$ cat config.mk
export PLATFORM = ihp-sg13g2
export DESIGN_NAME = apb_master_gen2
export DESIGN_NICKNAME = d
export VERILOG_FILES = /design/src/rtl/apb_pkg.sv /design/src/rtl/apb_wait_timer.sv /design/src/rtl/apb_master_gen2.sv
export SDC_FILE = /design/constraint.sdc
export NUM_CORES = 1
export LEC_CHECK = 0
export ABC_AREA = 0
export ABC_CLOCK_PERIOD_IN_PS = 1100
export BUFFER_PORTS_ARGS = -buffer_cell sg13g2_buf_4
export CAP_MARGIN = 20
export CORE_UTILIZATION = 35
export DETAILED_ROUTE_END_ITERATION = 10
export GPL_ROUTABILITY_DRIVEN = 0
export PLACE_DENSITY_LB_ADDON = 0.25
export SYNTH_ARGS = -nofsm -noshare
export SYNTH_HDL_FRONTEND = slang
export SYNTH_SLANG_ARGS = --single-unit
export TNS_END_PERCENT = 1
$ cat constraint.sdc
create_clock -name Pclk -period 1.1 [get_ports Pclk]
set_input_delay 0.22 -clock Pclk [delete_from_list [all_inputs] [get_ports Pclk]]
set_output_delay 0.22 -clock Pclk [all_outputs]
set_load 0.05 [all_outputs]
$ cat src/rtl/apb_pkg.sv
// Shared types and defaults for the APB master and its wait timer.
package apb_pkg;

    typedef enum logic [1:0] {
        IDLE   = 2'd0,
        SETUP  = 2'd1,
        ACCESS = 2'd2
    } apb_state_e;

    localparam int DEFAULT_ADDR_W  = 8;
    localparam int DEFAULT_DATA_W  = 32;
    localparam int DEFAULT_TIMEOUT = 16;
    localparam int WAIT_CNT_W      = 8;

endpackage

$ cat src/rtl/apb_wait_timer.sv
// Counts ACCESS cycles with Pready low; flags the cycle that must abort the transfer.
module apb_wait_timer
    import apb_pkg::*;
#(
    parameter int TIMEOUT = DEFAULT_TIMEOUT
) (
    input  logic clk,
    input  logic rst_n,
    input  logic i_clear,
    input  logic i_enable,
    output logic o_expire
);

    localparam logic [WAIT_CNT_W-1:0] EXPIRE_AT = WAIT_CNT_W'(TIMEOUT - 1);

    logic [WAIT_CNT_W-1:0] r_count;

    // Clear wins over enable so a back-to-back SETUP always starts from zero.
    always_ff @(posedge clk or negedge rst_n) begin
        if (!rst_n) begin
            r_count <= '0;
        end else if (i_clear) begin
            r_count <= '0;
        end else if (i_enable) begin
            r_count <= r_count + WAIT_CNT_W'(1);
        end
    end

    assign o_expire = (r_count == EXPIRE_AT);

endmodule

$ cat src/rtl/apb_master_gen2.sv
// APB master: turns a valid/ready request stream into APB transfers with
// a per-transfer wait timeout and a one-cycle registered response.
module apb_master_gen2
    import apb_pkg::*;
#(
    parameter int ADDR_W  = DEFAULT_ADDR_W,
    parameter int DATA_W  = DEFAULT_DATA_W,
    parameter int TIMEOUT = DEFAULT_TIMEOUT
) (
    input  logic                Pclk,
    input  logic                Presetn,
    input  logic                req_valid,
    output logic                req_ready,
    input  logic [ADDR_W-1:0]   req_addr,
    input  logic                req_wr,
    input  logic [DATA_W-1:0]   req_wdata,
    input  logic [DATA_W/8-1:0] req_strb,
    output logic                rsp_valid,
    output logic [DATA_W-1:0]   rsp_rdata,
    output logic                rsp_err,
    output logic                rsp_timeout,
    output logic                Psel,
    output logic                Penable,
    output logic                Pwrite,
    output logic [ADDR_W-1:0]   Paddr,
    output logic [DATA_W-1:0]   PWdata,
    output logic [DATA_W/8-1:0] Pstrb,
    input  logic [DATA_W-1:0]   PRdata,
    input  logic                Pready,
    input  logic                Pslverr
);

    apb_state_e r_state;
    apb_state_e w_nextState;
    logic       w_expire;
    logic       w_inAccess;
    logic       w_done;
    logic       w_accept;

    assign w_inAccess = (r_state == ACCESS);
    assign w_done     = w_inAccess && (Pready || w_expire);
    assign req_ready  = (r_state == IDLE) || w_done;
    assign w_accept   = req_valid && req_ready;

    apb_wait_timer #(
        .TIMEOUT (TIMEOUT)
    ) u_timer (
        .clk      (Pclk),
        .rst_n    (Presetn),
        .i_clear  (w_accept),
        .i_enable (w_inAccess && !Pready),
        .o_expire (w_expire)
    );

    always_ff @(posedge Pclk or negedge Presetn) begin
        if (!Presetn) begin
            r_state <= IDLE;
        end else begin
            r_state <= w_nextState;
        end
    end

    always_comb begin
        w_nextState = r_state;
        case (r_state)
            IDLE:    if (req_valid) w_nextState = SETUP;
            SETUP:   w_nextState = ACCESS;
            ACCESS:  if (w_done) w_nextState = req_valid ? SETUP : IDLE;
            default: w_nextState = IDLE;
        endcase
    end

    // APB control follows the next state so Psel/Penable come straight from flops.
    always_ff @(posedge Pclk or negedge Presetn) begin
        if (!Presetn) begin
            Psel    <= 1'b0;
            Penable <= 1'b0;
            Pwrite  <= 1'b0;
            Paddr   <= '0;
            PWdata  <= '0;
            Pstrb   <= '0;
        end else begin
            Psel    <= (w_nextState != IDLE);
            Penable <= (w_nextState == ACCESS);
            if (w_accept) begin
                Pwrite <= req_wr;
                Paddr  <= req_addr;
                PWdata <= req_wr ? req_wdata : '0;
                Pstrb  <= req_wr ? req_strb : '0;
            end else if (w_done) begin
                Pwrite <= 1'b0;
                Paddr  <= '0;
                PWdata <= '0;
                Pstrb  <= '0;
            end
        end
    end

    // A completion with Pready low can only be the timeout abort.
    always_ff @(posedge Pclk or negedge Presetn) begin
        if (!Presetn) begin
            rsp_valid   <= 1'b0;
            rsp_rdata   <= '0;
            rsp_err     <= 1'b0;
            rsp_timeout <= 1'b0;
        end else begin
            rsp_valid <= w_done;
            if (w_done) begin
                rsp_err     <= Pslverr || !Pready;
                rsp_timeout <= !Pready;
                rsp_rdata   <= (Pready && !Pwrite) ? PRdata : '0;
            end
        end
    end

endmodule

==> metrics, run 1 <==
Worst-Skew Late Latency=0.31 ns; Reg clk slew, reported paths=0.03 ns; Slew headroom=88.93%; FMAX=0.8153 GHz; non-filler cells, final=616; Tcrit/Tclk final=111.5%; initial antenna violation count=0; Critical Path AT=1.01 ns; vias per cell=5.317; Routed Antenna Nets=0; Mapped Nets=450; commonest cells after routing, fill and taps aside=166 x buf_4, 89 x dfrbpq_1, 55 x inv_1; WHS=0.07616 ns; fin crit period=1.227 ns; Initial DRT Pass Iterations=4; vias in the first global route=3,712; failing checks=max-fanout violations, negative setup slack; share of post-route cells with drive strength above 1=36.85%; number of core rows=38; CTS Root Cell=buf_8; dpl cells=581; share of the yosys chip area belonging to registers=59.61%; wire per inst=26.96 um; syn avg cell area=20.32 um2; slack of the critical path=-0.1266 ns; status=finished, violations left; Worst Skew=0.01632 ns; chip width=181.2 um; XOR/XNOR share of the synthesized area=1.359%; CTS Hold Bufs=0; Max FO, Critical Path=2; CTS Buf Count=17; cell accounting for the most synthesized area=dfrbpq_1; DIE HEIGHT=181.2 um; worst r2r src=u_timer.r_count[6]; CTS tree=done; yosys warns=1; Final Instance Area=11,080 um2; Core ar.=20,960 um2; setup violators final=57; power density cells=1137 nW/um2; Compound-Gate Fraction of Synth Area=6.598%; largest net degree at the start of global routing=17; via count=3,275; synthesized cell area=7479 um2; max-fanout violation count=1; Setup crit end kind=primary output; first-pass GRT wire length=25.78 mm; final wirelength=16.61 mm; Hold Crit Class=input pin to flop; drc violations=0; r2r setup slk=-0.06 ns; num tapcells=0; Required @ worst endpoint=0.88 ns; io pins=165; hold path depth=3; largest family of logic cells by synthesized area=simple AND/OR/NAND/NOR gates; Final #Nets=685; Tot GR Track Use=6.974%; TNS Setup=-1.013 ns; synth top area cells=dfrbpq_1 60%, mux2_1 8.0%, o21ai_1 5.9%, nand3_1 5.6%, buf_16 4.2%; Antenna diodes=0; Synth-to-Final Area Change=48.11%; Yosys top cell area share=59.61%; Slew Limit Fails=0; Post-DP HPWL=13.41 mm; most common cell after layout, fill and taps aside=buf_4; total grt overflow=0; CTS H-tree lvls=4; max-cap violations=0; Final Hold Viols=0; Initial Util=35.68%; cell count after synthesis=368; crit start category=flop; input/output buffers=164; FF+latch count, synth=91; worst slew pin tran=0.2776 ns; RSZ-0062 raised after global routing=yes; WS Path Type=flop to primary output; Register-to-Register Path Depth=7; Sink Count=91; Die Area=32,830 um2; Hold Crit Endpoint=PWdata[22]; Placed Area=10,150 um2; Lkg Pwr=0.7211 uW; Bufs on Longest Clock Path=2; Worst Hold Launch=req_wdata[22]; multiplexer area fraction after synthesis=8.006%; number of DRC markers in iteration 0=155; simple-gate share of the synthesized area=13.71%; Peak VDD IR=0.01538 V; count of different cell masters after synthesis=31; FF-to-FF End=PWdata[0]
[metal layers]
metal   vias to the layer above  global-route usage (%)  wire length [um]
Metal4                        2                       0               123
Metal3                       28                   12.37              8339
Metal5                        -                       0                 0
Metal2                     1474                   15.85              8144
Metal1                     1771                       -                 -
[where the power goes]
part / internal, uW / switching (uW) / total [uW]
combinational: 1470 / 1970 / 3440
sequential: 5530 / 296 / 5820
clock: 2290 / 1040 / 3330
total: 9290 / 3310 / 12600
[worst max-delay path, cell delays in order, from the launching register on]
cell,delay (ns)
dfrbpq_1,0.18
nor4_2,0.17
a21o_2,0.15
and2_2,0.13
buf_8,0.09
[stage by stage]
| stage | setup WS, ns | util, % | total power (uW) |
|---|---|---|---|
| final | -0.1266 | 52.85 | 12600 |
| after global routing | -0.2129 | 52.85 | 13050 |
| after CTS | -0.1411 | 52.71 | 12690 |
| after detailed placement | -0.03143 | 48.44 | 9302 |
| after global placement | 0.0006177 | 48.44 | 9283 |
| after floorplan | 0.02876 | - | 7894 |
[timing repair]
item	in CTS	in global routing
resized for setup	9	4
cloned	0	0
pin swaps	4	5
endpoints found under the setup margin	40	83
setup buffers	3	0
[worst max path at each step]
stage / cells after the start / end / slack (ns) / start
2_1_floorplan: 5 / Psel / 0.03 / Penable
3_3_place_gp: 6 / PWdata[0] / 0.0006 / u_timer.r_count[6]
3_5_place_dp: 6 / Pstrb[0] / -0.03 / u_timer.r_count[7]
4_1_cts: 4 / req_ready / -0.14 / u_timer.r_count[5]
5_1_grt: 4 / req_ready / -0.21 / u_timer.r_count[6]
6_report: 4 / req_ready / -0.13 / u_timer.r_count[6]
[flip-flops by register name (all words and copies together) (netlist names)]
signal / flops
Penable: 1
r_state: 1
rsp_timeout: 1
PWdata: 32
Paddr: 8
rsp_valid: 1
Psel: 1
Pwrite: 1
rsp_err: 1
rsp_rdata: 32
Pstrb: 4
u_timer.r_count: 8
[final cells by class]
| class | instances | area, um2 |
|---|---|---|
| clock buffer | 27 | 821.9 |
| clock inverter | 5 | 27.22 |
| fill | 1130 | 9883 |
| inverter | 51 | 279.4 |
| multi-input combinational | 203 | 2230 |
| sequential | 91 | 4462 |
| timing repair buffer | 239 | 3257 |
[cell usage after synthesis (all sizes together)]
cell,number
a21o,1
a21oi,2
a22oi,1
and2,34
and3,1
and4,1
buf,23
dfrbpq,91
inv,51
mux2,33
nand2,4
nand2b,3
nand3,46
nand4,2
nor2,8
nor2b,3
nor3,4
nor4,4
o21ai,49
xnor2,6
xor2,1
[logic make-up (layout without fill, tap and decap cells)]
kind of cell           Yosys count  after routing
buffers and inverters           74            322
flip-flops                      91             91
XOR/XNOR                         7              7
AND/OR/NAND/NOR                110            110
AO/OA/AOI/OAI                   53             53
multiplexers                    33             33
No activity file was read; power rests on OpenSTA's default activity.
==> inputs of run 2 (changes only) <==
- BUFFER_PORTS_ARGS: -buffer_cell sg13g2_buf_4 -> default
- DONT_BUFFER_PORTS: default -> 1
- SLEW_MARGIN: default -> 0
- SYNTH_HIERARCHICAL: default -> 1
==> run 2 against run 1 <==
  * The flow still finishes with violations (max-fanout violations, negative setup slack)
  * Total power is 11% lower
  * Synthesized cell count rose by 7.1%
  * Clock skew down 0.013 ns
  * Cell area decreased by 22%
  * Combinational power shrank 69%
  * Hold slack worse by 0.056 ns
  * Final cell count down 22%
  * Clock-buffer cell count did not move
  * Worst setup slack got worse by 0.096 ns
  * Sequential power rose by 18%
  * Critical endpoint unchanged
==> metrics, run 2 <==
status=finished, violations left; failing checks=max-fanout violations, negative setup slack; input/output buffers=0 (-100%); fill count=1,096 (-3.0%); Synth-to-Final Area Change=24.89%; routed length on Metal3=7.773 mm (-6.8%); family with the most delay on the worst path=simple AND/OR/NAND/NOR gates; Reg clk slew, reported paths=0.03 ns (about the same); Slowest cell on crit path=and4_1; most common cell after layout, fill and taps aside=dfrbpq_1; Final Hold Viols=0 (unchanged); crit start category=flop; RSZ-0062 raised after global routing=yes; DIE HEIGHT=175.4 um (-3.2%); Final Instance Area=8620 um2 (-22%); Yosys top cell area share=64.59% (+5.0 points); Register-to-Register Path Depth=11 (+4); area of the multi-input gates=1833 um2 (-18%); worst-path cell chain=and4_1 -> and2_1 -> nor2_2 -> buf_2 -> a21oi_2 -> buf_8; FF/Latch Area=4460 um2 (about the same); Placed Area=7557 um2 (-26%); initial antenna violation count=0 (unchanged); Worst-Skew Late Latency=0.29 ns (-0.02 ns); Initial Util=36.19% (+0.51 points); slack of the critical path=-0.2230 ns (-0.09645 ns); DP Worst Slack=-0.1189 ns (-0.08752 ns); final wirelength=14.86 mm (-11%); Sink Count=91 (unchanged); Final #Nets=549 (-20%); Initial DRT Pass Iterations=4 (unchanged); Bufs on Longest Clock Path=2 (unchanged); number of DRC markers in iteration 0=145 (-6.5%); FMAX=0.7559 GHz (-7.3%); largest registers=PWdata: 32 flops, rsp_rdata: 32 flops; CTS Root Cell=buf_8; setup violators final=81 (+42%); Core ar.=19,070 um2 (-9.0%); vias per cell=5.852 (+10%); share of the yosys chip area belonging to registers=64.59% (+5.0 points); wire per inst=30.96 um (+15%); hold path depth=2 (-1); Setup crit end kind=primary output; CTS Buf Count=17 (unchanged); power density cells=1304 nW/um2 (+15%); dpl cells=434 (-25%); Metal2 wire length=6.963 mm (-15%); Die Area=30,770 um2 (-6.3%); io pins=165 (unchanged); number of core rows=36 (-5.3%); TNS Setup=-8.024 ns (-7.010 ns); WS Path Type=flop to primary output; vias in the first global route=2,972 (-20%); max-fanout violation count=1 (unchanged); Routed Antenna Nets=0 (unchanged); most numerous cell in the Yosys netlist=dfrbpq_1; Primary FF master, synth=dfrbpq_1; worst slew pin tran=0.2730 ns (-0.004560 ns); drc violations=0 (unchanged); synth top area cells=dfrbpq_1 65%, o21ai_1 11%, inv_1 6.4%, nand2_1 4.8%, nand3_1 4.5%; syn avg cell area=17.52 um2 (-14%); Lkg Pwr=0.7179 uW (-0.44%); cell accounting for the most synthesized area=dfrbpq_1; FF+latch count, synth=91 (unchanged); via count=2,809 (-14%); cell count after synthesis=394 (+7.1%); Metal4 wire length=121 um (-1.6%); share of post-route cells with drive strength above 1=12.29% (-25 points); total grt overflow=0 (unchanged); Post-DP HPWL=11.30 mm (-16%); chip width=175.4 um (-3.2%); Peak VDD IR=0.01325 V (-14%); num tapcells=0 (unchanged); Crit path depth=6 (+2); Required @ worst endpoint=0.88 ns (about the same); Antenna diodes=0 (unchanged); Worst Skew=0.003007 ns (-0.01331 ns); fin crit period=1.323 ns (+0.09645 ns); Slew headroom=89.11% (+0.18 points); max-cap violations=0 (unchanged); count of different cell masters after synthesis=24 (-23%); Mapped Nets=476 (+5.8%); synthesized cell area=6902 um2 (-7.7%); first-pass GRT wire length=22.59 mm (-12%); CP peak stage delay=0.19 ns (about the same); Worst Path Buf+Inv=2 (+1); CTS H-tree lvls=4 (unchanged); Slew Limit Fails=0 (unchanged); Max FO, Critical Path=2 (unchanged); largest net degree at the start of global routing=92 (+75); synth cell count leaders=91 x dfrbpq_1, 81 x inv_1, 81 x o21ai_1; Hold Crit Class=input pin to flop; commonest cells after routing, fill and taps aside=90 x dfrbpq_1, 86 x inv_1, 81 x o21ai_1; non-filler cells, final=480 (-22%); Tot GR Track Use=6.728% (-0.25 points); Tcrit/Tclk final=120.3% (+8.8 points); Critical Path AT=1.10 ns (+0.09 ns); CTS tree=done; yosys warns=4 (+3)
run 2: cell types whose count changed in the layout (fill, tap and decap cells not counted), moves of 12 or more:
cell and change:
nand2_1 +41, o21ai_1 +32, nand3_1 -12, and2_1 -31, mux2_1 -33, inv_1 +31
buf_4 -165
run 2: what timing repair did:
action,in CTS,in global routing
hold buffers,3,4
setup buffers,8,0
pin swaps,2,8
endpoints found under the setup margin,71,91
endpoints found under the hold margin,3,4
resized for setup,7,4
run 2: metrics by stage:
stage,util [%],hold WS [ns],total power (uW)
3_5_place_dp,39.62,0.3028,7912
5_1_grt,45.20,0.001100,11650
2_1_floorplan,-,0.2895,7355
6_report,45.20,0.02009,11240
4_1_cts,44.80,0.0001267,11320
3_3_place_gp,39.62,0.3003,7890
run 2: power by group:
part | internal [uW] | switching (uW)
combinational | 536 | 516
clock | 2290 | 1040
sequential | 5440 | 1420
total | 8270 | 2970
run 2: kinds of logic (layout without fill, tap and decap cells):
group | after synthesis | after routing | synth area share [%]
XOR/XNOR | 4 | 4 | 0.8412
flip-flops | 91 | 91 | 64.59
AND/OR/NAND/NOR | 106 | 106 | 13.20
AO/OA/AOI/OAI | 92 | 92 | 12.17
buffers and inverters | 101 | 187 | 9.201
run 2: final timing paths:
path                                     from            endpoint  slack, ns
hold / removal                   req_wdata[2]           PWdata[2]       0.02
hold reg to reg            u_timer/r_count[7]  u_timer/r_count[7]       0.34
setup reg to reg           u_timer/r_count[2]                Psel      -0.16
min in group asynchronous             Presetn          PWdata[13]       0.03
setup / recovery           u_timer/r_count[2]           req_ready      -0.22
max in group asynchronous             Presetn       rsp_rdata[29]       1.02
run 2: worst reg2reg max path, stage by stage, from the launching register on:
cell and delay [ns]:
dfrbpq_1 0.18, and4_1 0.19, and2_1 0.12, nor2_2 0.04, buf_2 0.08, a21oi_2 0.09
buf_1 0.09, buf_1 0.07, buf_1 0.06, buf_1 0.06, a21oi_1 0.04, or2_1 0.12
run 2: area by class of cell:
type	instances	area share, %
sequential	91	51.74
multi-input combinational	202	21.26
timing repair buffer	74	12.04
clock buffer	27	9.535
inverter	81	5.115
clock inverter	5	0.3157
run 2: metal layers:
| layer | GRT usage (%) | vias up | share of wire (%) |
|---|---|---|---|
| Metal4 | 0 | 0 | 0.81 |
| Metal1 | - | 1481 | - |
| Metal2 | 14.85 | 1295 | 47 |
| Metal3 | 12.26 | 33 | 52 |
| Metal5 | 0 | - | 0 |
